[src/rtl/muldiv_ctrl_pkg.sv]
// Shared definitions for the multiply/divide sequencer.
package muldiv_ctrl_pkg;

    // Sequencer states
    typedef enum logic [1:0] {
        MD_IDLE = 2'b00,
        MD_MUL  = 2'b01,
        MD_DIV  = 2'b10,
        MD_DONE = 2'b11
    } md_state_e;

    // HI/LO write source codes; this block produces the MUL and DIV sources
    typedef enum logic [1:0] {
        HILO_SRC_ALU = 2'b00,
        HILO_SRC_MUL = 2'b01,
        HILO_SRC_DIV = 2'b10
    } hilo_src_e;

    // Quotient reported on a zero divisor
    localparam logic [31:0] DIV_ZERO_Q = 32'hFFFF_FFFF;

    // Magnitude of v, treating it as two's complement only when sgn is set
    function automatic logic [31:0] abs32(input logic [31:0] v, input logic sgn);
        return (sgn && v[31]) ? -v : v;
    endfunction

endpackage

[src/rtl/muldiv_ctrl_if.sv]
// Handshake and operand bus between the EX-stage decoder/datapath and muldiv_ctrl.
interface muldiv_ctrl_if;
    logic        start;
    logic        is_div;
    logic        sign;
    logic        annul;
    logic [31:0] opa;
    logic [31:0] opb;
    logic        stall;
    logic        busy;
    logic        done;
    logic        hilo_we;
    logic [31:0] hi_o;
    logic [31:0] lo_o;

    modport master (
        output start, is_div, sign, annul, opa, opb,
        input  stall, busy, done, hilo_we, hi_o, lo_o
    );

    modport slave (
        input  start, is_div, sign, annul, opa, opb,
        output stall, busy, done, hilo_we, hi_o, lo_o
    );
endinterface

[src/rtl/muldiv_ctrl_div_core.sv]
// Iterative restoring divider: one quotient bit per step, sign fix-up on the outputs.
module muldiv_ctrl_div_core
    import muldiv_ctrl_pkg::*;
#(
    parameter int unsigned DIV_ITERS = 32
) (
    input  logic        clk,
    input  logic        rst,
    input  logic        i_load,
    input  logic        i_step,
    input  logic        i_sign,
    input  logic [31:0] i_dividend,
    input  logic [31:0] i_divisor,
    output logic [31:0] o_q,
    output logic [31:0] o_r,
    output logic        o_last
);

    localparam logic [5:0] LAST_CNT = 6'(DIV_ITERS - 1);

    // Upper half is the partial remainder; lower half shifts dividend bits out
    // and quotient bits in.
    logic [63:0] r_rem;
    logic [31:0] r_dsr;
    logic        r_neg_q;
    logic        r_neg_r;
    logic        r_div_zero;
    logic [5:0]  r_cnt;

    logic [32:0] w_sh_hi;
    logic [32:0] w_diff;
    logic        w_ge;
    logic [63:0] w_rem_next;
    logic [31:0] w_q_mag;
    logic [31:0] w_r_mag;

    // One shift-subtract step; 33-bit compare keeps large unsigned divisors exact.
    // Outputs reflect the step in progress so the final result is capturable
    // on the same edge that completes it.
    always_comb begin
        w_sh_hi    = r_rem[63:31];
        w_diff     = w_sh_hi - {1'b0, r_dsr};
        w_ge       = ~w_diff[32];
        w_rem_next = {(w_ge ? w_diff[31:0] : w_sh_hi[31:0]), r_rem[30:0], w_ge};
        w_q_mag    = w_rem_next[31:0];
        w_r_mag    = w_rem_next[63:32];
        o_q        = r_div_zero ? DIV_ZERO_Q : (r_neg_q ? -w_q_mag : w_q_mag);
        o_r        = r_neg_r ? -w_r_mag : w_r_mag;
        o_last     = (r_cnt == LAST_CNT);
    end

    // Operand setup on load, one iteration per step
    always_ff @(posedge clk) begin
        if (!rst) begin
            r_rem      <= '0;
            r_dsr      <= '0;
            r_neg_q    <= 1'b0;
            r_neg_r    <= 1'b0;
            r_div_zero <= 1'b0;
            r_cnt      <= '0;
        end else if (i_load) begin
            r_rem      <= {32'h0, abs32(i_dividend, i_sign)};
            r_dsr      <= abs32(i_divisor, i_sign);
            r_neg_q    <= i_sign & (i_dividend[31] ^ i_divisor[31]);
            r_neg_r    <= i_sign & i_dividend[31];
            r_div_zero <= (i_divisor == 32'h0);
            r_cnt      <= '0;
        end else if (i_step) begin
            r_rem      <= w_rem_next;
            r_cnt      <= r_cnt + 6'd1;
        end
    end

endmodule

[src/rtl/muldiv_ctrl.sv]
// EX-stage multiply/divide sequencer: FSM, stall/annul, multiplier and HI/LO results.
module muldiv_ctrl
    import muldiv_ctrl_pkg::*;
#(
    parameter int unsigned MUL_LATENCY = 2,
    parameter int unsigned DIV_ITERS   = 32
) (
    input  logic          clk,
    input  logic          rst,
    muldiv_ctrl_if.slave  bus
);

    localparam logic [3:0] MUL_LAST = 4'(MUL_LATENCY - 1);

    md_state_e   r_state;
    md_state_e   w_state_next;
    logic [3:0]  r_cnt;
    logic [31:0] r_a_mag;
    logic [31:0] r_b_mag;
    logic        r_neg_p;
    logic [31:0] r_hi;
    logic [31:0] r_lo;

    logic        w_accept;
    logic        w_stall;
    logic        w_div_step;
    logic        w_mul_fin;
    logic        w_div_fin;
    logic        w_div_last;
    logic [31:0] w_div_q;
    logic [31:0] w_div_r;
    logic [63:0] w_prod_mag;
    logic [63:0] w_prod;

    assign w_accept = (r_state == MD_IDLE) & bus.start & ~bus.annul;

    // Next state, stall and completion strobes; annul aborts MUL/DIV at once
    always_comb begin
        w_state_next = r_state;
        w_stall      = 1'b0;
        w_div_step   = 1'b0;
        w_mul_fin    = 1'b0;
        w_div_fin    = 1'b0;
        unique case (r_state)
            MD_IDLE: begin
                if (w_accept) begin
                    w_stall      = 1'b1;
                    w_state_next = bus.is_div ? MD_DIV : MD_MUL;
                end
            end
            MD_MUL: begin
                if (bus.annul) begin
                    w_state_next = MD_IDLE;
                end else begin
                    w_stall = 1'b1;
                    if (r_cnt == MUL_LAST) begin
                        w_state_next = MD_DONE;
                        w_mul_fin    = 1'b1;
                    end
                end
            end
            MD_DIV: begin
                if (bus.annul) begin
                    w_state_next = MD_IDLE;
                end else begin
                    w_stall    = 1'b1;
                    w_div_step = 1'b1;
                    if (w_div_last) begin
                        w_state_next = MD_DONE;
                        w_div_fin    = 1'b1;
                    end
                end
            end
            MD_DONE: w_state_next = MD_IDLE;
            default: w_state_next = MD_IDLE;
        endcase
    end

    // Magnitude product, sign applied afterwards
    always_comb begin
        w_prod_mag = {32'h0, r_a_mag} * {32'h0, r_b_mag};
        w_prod     = r_neg_p ? -w_prod_mag : w_prod_mag;
    end

    // State, multiplier latency counter and latched multiply operands
    always_ff @(posedge clk) begin
        if (!rst) begin
            r_state <= MD_IDLE;
            r_cnt   <= '0;
            r_a_mag <= '0;
            r_b_mag <= '0;
            r_neg_p <= 1'b0;
        end else begin
            r_state <= w_state_next;
            r_cnt   <= (r_state == MD_MUL) ? r_cnt + 4'd1 : 4'd0;
            if (w_accept) begin
                r_a_mag <= abs32(bus.opa, bus.sign);
                r_b_mag <= abs32(bus.opb, bus.sign);
                r_neg_p <= bus.sign & (bus.opa[31] ^ bus.opb[31]);
            end
        end
    end

    // HI/LO result registers; loaded only on the edge entering DONE
    always_ff @(posedge clk) begin
        if (!rst) begin
            r_hi <= '0;
            r_lo <= '0;
        end else if (w_mul_fin) begin
            r_hi <= w_prod[63:32];
            r_lo <= w_prod[31:0];
        end else if (w_div_fin) begin
            r_hi <= w_div_r;
            r_lo <= w_div_q;
        end
    end

    muldiv_ctrl_div_core #(
        .DIV_ITERS (DIV_ITERS)
    ) u_div_core (
        .clk        (clk),
        .rst        (rst),
        .i_load     (w_accept & bus.is_div),
        .i_step     (w_div_step),
        .i_sign     (bus.sign),
        .i_dividend (bus.opa),
        .i_divisor  (bus.opb),
        .o_q        (w_div_q),
        .o_r        (w_div_r),
        .o_last     (w_div_last)
    );

    assign bus.stall   = w_stall;
    assign bus.busy    = (r_state == MD_MUL) | (r_state == MD_DIV);
    assign bus.done    = (r_state == MD_DONE);
    assign bus.hilo_we = (r_state == MD_DONE);
    assign bus.hi_o    = r_hi;
    assign bus.lo_o    = r_lo;

endmodule

[src/flat_wrapper.sv]
// flat-port wrapper written by rule: the top's interface ports become plain ports
module muldiv_ctrl_flat import muldiv_ctrl_pkg::*;
#(
    parameter int unsigned MUL_LATENCY = 2,
    parameter int unsigned DIV_ITERS   = 32
)
  (clk, rst, bus_start, bus_is_div, bus_sign, bus_annul, bus_opa, bus_opb, bus_stall, bus_busy, bus_done, bus_hilo_we, bus_hi_o, bus_lo_o);
  muldiv_ctrl_if bus_i ();
  input  logic clk;
  input  logic rst;
  input wire logic [$bits(bus_i.start)-1:0] bus_start;
  input wire logic [$bits(bus_i.is_div)-1:0] bus_is_div;
  input wire logic [$bits(bus_i.sign)-1:0] bus_sign;
  input wire logic [$bits(bus_i.annul)-1:0] bus_annul;
  input wire logic [$bits(bus_i.opa)-1:0] bus_opa;
  input wire logic [$bits(bus_i.opb)-1:0] bus_opb;
  output wire logic [$bits(bus_i.stall)-1:0] bus_stall;
  output wire logic [$bits(bus_i.busy)-1:0] bus_busy;
  output wire logic [$bits(bus_i.done)-1:0] bus_done;
  output wire logic [$bits(bus_i.hilo_we)-1:0] bus_hilo_we;
  output wire logic [$bits(bus_i.hi_o)-1:0] bus_hi_o;
  output wire logic [$bits(bus_i.lo_o)-1:0] bus_lo_o;
  assign bus_i.start = bus_start;
  assign bus_i.is_div = bus_is_div;
  assign bus_i.sign = bus_sign;
  assign bus_i.annul = bus_annul;
  assign bus_i.opa = bus_opa;
  assign bus_i.opb = bus_opb;
  assign bus_stall = bus_i.stall;
  assign bus_busy = bus_i.busy;
  assign bus_done = bus_i.done;
  assign bus_hilo_we = bus_i.hilo_we;
  assign bus_hi_o = bus_i.hi_o;
  assign bus_lo_o = bus_i.lo_o;
  muldiv_ctrl #(.MUL_LATENCY(MUL_LATENCY), .DIV_ITERS(DIV_ITERS)) u_core (.clk(clk), .rst(rst), .bus(bus_i));
endmodule
[config.mk]
export PLATFORM = asap7
export DESIGN_NAME = muldiv_ctrl_flat
export DESIGN_NICKNAME = d
export VERILOG_FILES = /design/src/rtl/muldiv_ctrl_pkg.sv /design/src/rtl/muldiv_ctrl_if.sv /design/src/rtl/muldiv_ctrl_div_core.sv /design/src/rtl/muldiv_ctrl.sv /design/src/flat_wrapper.sv
export SDC_FILE = /design/constraint.sdc
export NUM_CORES = 2
export LEC_CHECK = 0
export BUFFER_PORTS_ARGS = -buffer_cell BUFx2_ASAP7_75t_R
export CAP_MARGIN = 25
export CORE_MARGIN = 1.5
export CORE_UTILIZATION = 54
export CORNER = WC
export DETAILED_ROUTE_END_ITERATION = 10
export PLACE_DENSITY_LB_ADDON = 0.3
export REMOVE_ABC_BUFFERS = 1
export SLEW_MARGIN = 0
export SYNTH_ARGS = -nofsm -noshare
export SYNTH_HDL_FRONTEND = slang
export SYNTH_SLANG_ARGS = --single-unit
export TNS_END_PERCENT = 50
[constraint.sdc]
# times in ps, capacitances in fF
create_clock -name clk -period 1880 [get_ports clk]
set_clock_uncertainty 20 [all_clocks]
set_input_delay 376 -clock clk [delete_from_list [all_inputs] [get_ports clk]]
set_output_delay 376 -clock clk [all_outputs]
set_load 1 [all_outputs]
# [Yosys cells after proc, flatten, opt, wreduce, memory -nomap -nowiden]
# Cells that the tools add are included.
# W data, S select, Z words.
[totals] word_cells=81 output_inout_bits=68 register_bits=240 inputBits=70
[classes] reduce_logical=10 muxes=30 n_eq_ne=8 bitwise_logic=10 mul=1 n_addsub=8
[ops] cell="$mux W32" n=12
[ops] cell="$neg A32 Y32" n=4
[ops] cell="$mul A32 B32 Y64" n=1
[ops] cell="$mux W64" n=1
[ops] cell="$neg A64 Y64" n=1
[ops] cell="$sub A33 B32 Y33" n=1
[ops] cell="$logic_not A32 Y1" n=1
[ops] cell="$mux W2" n=6
[ops] cell="$mux W1" n=9
[ops] cell="$pmux W2 S4" n=1
[ops] cell="$add A6 B1 Y6 const B" n=1
[ops] cell="$eq A6 B5 Y1 const B" n=1
[ops] cell="$and A1 B1 Y1" n=5
[ops] cell="$add A4 B1 Y4 const B" n=1
[ops] cell="$eq A2 B2 Y1 const B" n=2
[ops] cell="$eq A4 B1 Y1 const B" n=1
[ops] cell="$reduce_bool A2 Y1" n=2
[ops] cell="$reduce_or A2 Y1" n=2
[ops] cell="$ne A3 B2 Y1 const B" n=1
[ops] cell="$ne A3 B3 Y1 const B" n=1
[ops] cell="$not A1 Y1" n=3
[ops] cell="$reduce_and A3 Y1" n=1
[ops] cell="$eq A2 B1 Y1 const B" n=1
[ops] cell="$logic_and A1 B1 Y1" n=2
[ops] cell="other kinds (6)" n=6

# [Depth between registers and ports, before layout]
[depth] depth_word=7 depth_mapped=40 ltp_nobuf=33

# [Hierarchy]
# From an unflattened synthesis, not the netlist that was laid out.
[unflattened] hier_cells=7477 area_unflattened_um2=793.050
[by_module_without_submodules] module="muldiv_ctrl" seq_area_each_um2=39.366 cells_each=6081 area_per_inst_um2=628.675 n_inst=1
[by_module_without_submodules] module="muldiv_ctrl_div_core" seq_area_each_um2=30.618 cells_each=1396 area_per_inst_um2=164.375 n_inst=1

# [Worst setup path after synthesis]
# Ideal clock, no wire load.
[synth_timing] path_type="flip-flop to flip-flop" start="register u_core.r_a_mag[1]" end="register u_core.r_hi[31], in the netlist u_core.bus.hi_o[31]" synth_period_minus_slack_ps=1909.9 slack_ps=-29.9 stages_incl_launch_ff=35 path_buffers=6 required_time_ps=1851.8 arrival_time_ps=1881.6 cell_sequence="DFFHQNx1 > BUFx3 > BUFx2 > BUFx2 > BUFx2 > BUFx2 > NOR2x1 > FAx1 > OR2x2 > NOR2x1 > FAx1 > OR3x1 > INVx1 > NOR2x1 > XOR2x2 > FAx1 > INVx1 > FAx1 > XNOR2x2 > INVx1 > NAND2x1 > OR3x1 > AO32x1 > NAND3x1 > AO211x2 > XNOR2x2 > AND5x1 > AND4x1 > AND5x2 > AND5x2 > AND4x1 > AO21x1 > XNOR2x2 > OA211x2 > BUFx3"
[synth_between] elab_chain_cells=4
[synth_rtl] element="start: declaration" line="muldiv_ctrl.sv:18" rtl="logic [31:0] r_a_mag;"
[synth_rtl] element="start signal: assignment" line="muldiv_ctrl.sv:97" rtl="r_a_mag <= abs32(bus.opa, bus.sign);"
[synth_rtl] element="$mul A32 B32 Y64 (*)" line="muldiv_ctrl.sv:81" rtl="w_prod_mag = {32'h0, r_a_mag} * {32'h0, r_b_mag};"
[synth_rtl] element="$neg A64 Y64" line="muldiv_ctrl.sv:82" rtl="w_prod = r_neg_p ? -w_prod_mag : w_prod_mag;"
[synth_rtl] element="$mux W64 (*)" line="muldiv_ctrl.sv:82"
[synth_rtl] element="$mux W32 (*)" line="muldiv_ctrl.sv:109" rtl="end else if (w_mul_fin) begin"
[synth_rtl] element="end signal: assignment" line="muldiv_ctrl.sv:110" rtl="r_hi <= w_prod[63:32];"
[synth_rtl] element="end signal: assignment" line="muldiv_ctrl.sv:113" rtl="r_hi <= w_div_r;"
[synth_rtl] element="end: declaration" line="muldiv_ctrl.sv:21" rtl="logic [31:0] r_hi;"
# Mark *: on every way between the ends. The rest lies on a longest branch, timed or not.
# A chain may end at the register's enable or synchronous reset.

# [Worst setup path after layout]
[layout_timing] start="register u_core.r_a_mag[19]" end="register u_core.r_hi[31], in the netlist u_core.bus.hi_o[31]"
# The elaborated chain is that of the path after synthesis.

==> results.md <==
- The number of pins exceeding their max-slew limit in the final report is 0.
- The most used standard cell by instance count after synthesis is INVx1.
- The number of buffers and inverters on the critical path is 10.
- The weighted congestion reported at the end of routability-driven placement is 0.635.
- The first-pass GRT wire length is 28600 um.
- Hold is met by 83.0 ps.
- Setup repair after global routing could not meet its margin everywhere.
- The count of mapped cells out of synthesis is 7125.
- The combined global-route utilization of all metal layers is 13.5%.
- In this design, the stage delay of the slowest critical-path cell is 129 ps.
- After synthesis the cells add up to 763 um2.
- Data arrives at the worst endpoint at 1939 ps.
- The total power per unit cell area is 1400 nW/um2.
- The total overflow left after global routing is 0.
- The most prevalent standard cell on the critical path is FAx1.
- Of the post-synthesis cell area, the dominant cell type holds 23.6%.
- After detailed routing, the average wire length per cell comes to 2.48 um.
- The worst-case IR drop observed on VDD is 1.04 mV.
- The number of buffers added on ports is 137.
- At the worst endpoint, the required time is 1975 ps.
- Counting instances in the post-synthesis netlist gives the leading cell types as INVx1 (1794), NOR2x1 (1106), FAx1 (881).
- The vertical extent of the die is 40.6 um.
- The proportion of register bits with asynchronous set or reset after synthesis is 0%.
- Total power for the finished layout comes to 1110 uW.
- The total number of yosys warnings is 1.
- The slew at the pin with the worst max-slew slack is 286 ps.
- Sorting the synthesized cells by area gives the leading types as FAx1 (24%), NOR2x1 (13%), INVx1 (10%).
- The via count of the first global-routing pass is 51600.
- The floorplan step defined a die boundary enclosing 1650 um2.
- The setup path with the least slack is of type register to register.
- The number of cell rows is 138.
- The standard cell area after detailed placement is 768 um2.
- The number of clock buffers added by TritonCTS is 18.
- The via count of the routed design is 56300.
- The M2 layer wirelength in the final routing is 6040 um.
- The cell type with the highest aggregate area in the netlist is FAx1.
- The number of synthesized register bits is 240.
- The first detailed-routing pass took 8 iterations.
- Clock-pin slew was measured on the worst setup and hold paths at 26 ps.
- The later pin in the worst-skew pair is clocked with a latency of 132 ps.
- With fillers left out, the area of the finished cells amounts to 795 um2.
- The count of max-cap constraint violations is 0.
- TritonCTS built the clock tree.
- Derived from the worst setup path, the maximum achievable clock frequency is 542 MHz.
- The remaining antenna violation count after routing is 0.
- The sort of element at the end of the critical path is a register.
- Detailed routing placed a total of 9640 um of wire on M3.
- The total placed cells including tap cells is 7324.
- The area growth from synthesis to final layout is 4.25%.
- The analysis attributes to cell leakage a power of 10.2 uW.
- In this run the number of H-tree levels came out at 1.
- The worst hold path belongs to the class register to register.
- After synthesis, the netlist uses 45 different library cells.
- The number of ports placed on the die boundary is 138.
- The final critical path takes up 98.1% of the cycle.
- Cells with a size suffix above 1 make up 29.3% of the layout.
- The clock sink count is 240.
- Once the floorplan was initialized, standard cells occupied 54.5% of the core.
- Among cell families on the critical path, the largest total delay comes from adder cells.
- After detailed routing, the number of vias per cell comes to 7.44.
- The die is 40.6 um wide.
- The HPWL after detailed placement is 15500 um.
- In this run the tightest slew margin relative to its limit is 10.6%.
- Summing the sequential cell areas from Yosys gives 9.18% of the chip area.
- The run finished with clean final reports.
- Setup violations remaining at the end of the flow were counted as 0.
- The worst-case clock buffer depth is 3.
- Entering global routing, the biggest net connects 87 pins.
- The DRC violation total after the first TritonRoute iteration is 1325.
- The total length of routed M4 wires is 2600 um.
- The slowest stage of the critical path belongs to the cell DFFHQNx2.
- After detailed routing, the number of remaining DRC violations is 0.
- The routed design could run at a clock period as short as 1844 ps.
- The fraction of the core area covered by cells at the end of the flow is 56.9%.
- In this run the clock root is driven by a BUFx8.
- The count of nets after finishing is 8157.
- The non-filler instance count after layout is 7564.
- The area of the core is 1400 um2.
- The number of hold violations in the final report was 0.
- Along the worst path, the maximum fanout reaches 7.
- The kind of launch point of the worst setup path is a register.
- The routed wire length is 18800 um.
- 0 antenna diodes ended up in the layout.
- The prevailing post-synth register cell is DFFHQNx1.
- The average instance area after synthesis is 0.107 um2.
## sequential cells by signal (all words and copies together) (netlist names)
register                      count
u_core.u_div_core.r_cnt           6
u_core.u_div_core.r_rem          64
u_core.r_b_mag                   32
u_core.u_div_core.r_neg_r         1
u_core.u_div_core.r_dsr          32
u_core.bus.hi_o                  32
u_core.r_neg_p                    1
u_core.r_state                    2
u_core.r_a_mag                   32
u_core.u_div_core.r_neg_q         1
u_core.bus.lo_o                  32
u_core.r_cnt                      4
u_core.u_div_core.r_div_zero      1
## power by group
part	leakage, uW	switching (uW)	total [uW]	internal (uW)
clock network	0.151	54.4	110	55.9
registers	0.657	13.7	145	131
logic	9.41	455	854	390
## final timing paths
path / slack, ps / cells after the start / endpoint / from
max: 36 / 34 / u_core.bus.hi_o[31] / u_core.r_a_mag[19]
min: 83 / 2 / u_core.bus.lo_o[2] / u_core.bus.lo_o[2]
max reg2reg: 36 / 34 / u_core.bus.hi_o[31] / u_core.r_a_mag[19]
min reg2reg: 83 / 2 / u_core.bus.lo_o[2] / u_core.bus.lo_o[2]
## layout by cell type, fill, tap and decap left out, drive strengths merged, types with 14 or more instances in the layout
| cell | Yosys | routed |
|---|---|---|
| INV | 1794 | 1800 |
| NOR2 | 1106 | 1106 |
| FA | 881 | 881 |
| BUF | 543 | 626 |
| XNOR2 | 366 | 366 |
| DFFHQN | 240 | 240 |
| NAND2 | 239 | 239 |
| AO21 | 238 | 238 |
| AND2 | 196 | 196 |
| XOR2 | 179 | 179 |
| OA21 | 176 | 176 |
| OR2 | 171 | 171 |
| OA211 | 164 | 164 |
| OR3 | 144 | 144 |
| AND3 | 130 | 130 |
| MAJ | 100 | 100 |
| AOI21 | 78 | 78 |
| OAI21 | 56 | 56 |
| AO221 | 54 | 54 |
| AND4 | 43 | 43 |
| OR4 | 39 | 39 |
| AO32 | 31 | 31 |
| OAI22 | 30 | 30 |
| AO211 | 17 | 17 |
| NOR3 | 16 | 16 |
| AND5 | 14 | 14 |
## logic make-up after synthesis
group	share of synthesized area (%)
fa+ha+maj	25.3
compound gates	13.7
buf+inv	15.5
simple gates	24.8
flops	9.18
xor+xnor	11.5
## layout make-up
type | count | area [um2]
clock buffers | 22 | 6.01
clock inverters | 10 | 2.03
fillers | 7343 | 603
inverters | 1794 | 78.5
multi-input cells | 4548 | 575
flip-flops and latches | 240 | 70.9
well taps | 346 | 10.1
repair buffers | 604 | 52.7
## metal layers
layer | vias up | global-route usage, % | part of all wire [%]
M4 | 311 | 2.97 | 14
M1 | 19400 | - | -
M2 | 32300 | 31.4 | 32
M7 | - | 0 | 0
M6 | 0 | 0 | 0.037
M3 | 4195 | 28.8 | 51
M5 | 4 | 2.12 | 2.6
## worst min-delay path, delay by kind of cell (launching register included)
kind	cells	cell delay, ps
compound gates	1	14
simple gates	1	29
flops	1	80
## stage by stage
| step | worst slack, ps | TNS (ps) |
|---|---|---|
| 2_1_floorplan | -229 | -5719 |
| 3_3_place_gp | 2.03 | 0 |
| 3_5_place_dp | -19.0 | -119 |
| 4_1_cts | 3.22 | 0 |
| 5_1_grt | -14.1 | -61.0 |
| 6_report | 36.3 | 0 |
## what timing repair did
item | CTS | global route
endpoints found under the setup margin | 16 | 30
cloned | 0 | 1
pin swaps | 7 | 146
setup buffers | 10 | 195
hold buffers | 0 | 0
gates resized for setup | 0 | 74
hold endpoints to repair | 0 | 0
Power figures use the tool's default switching activity.
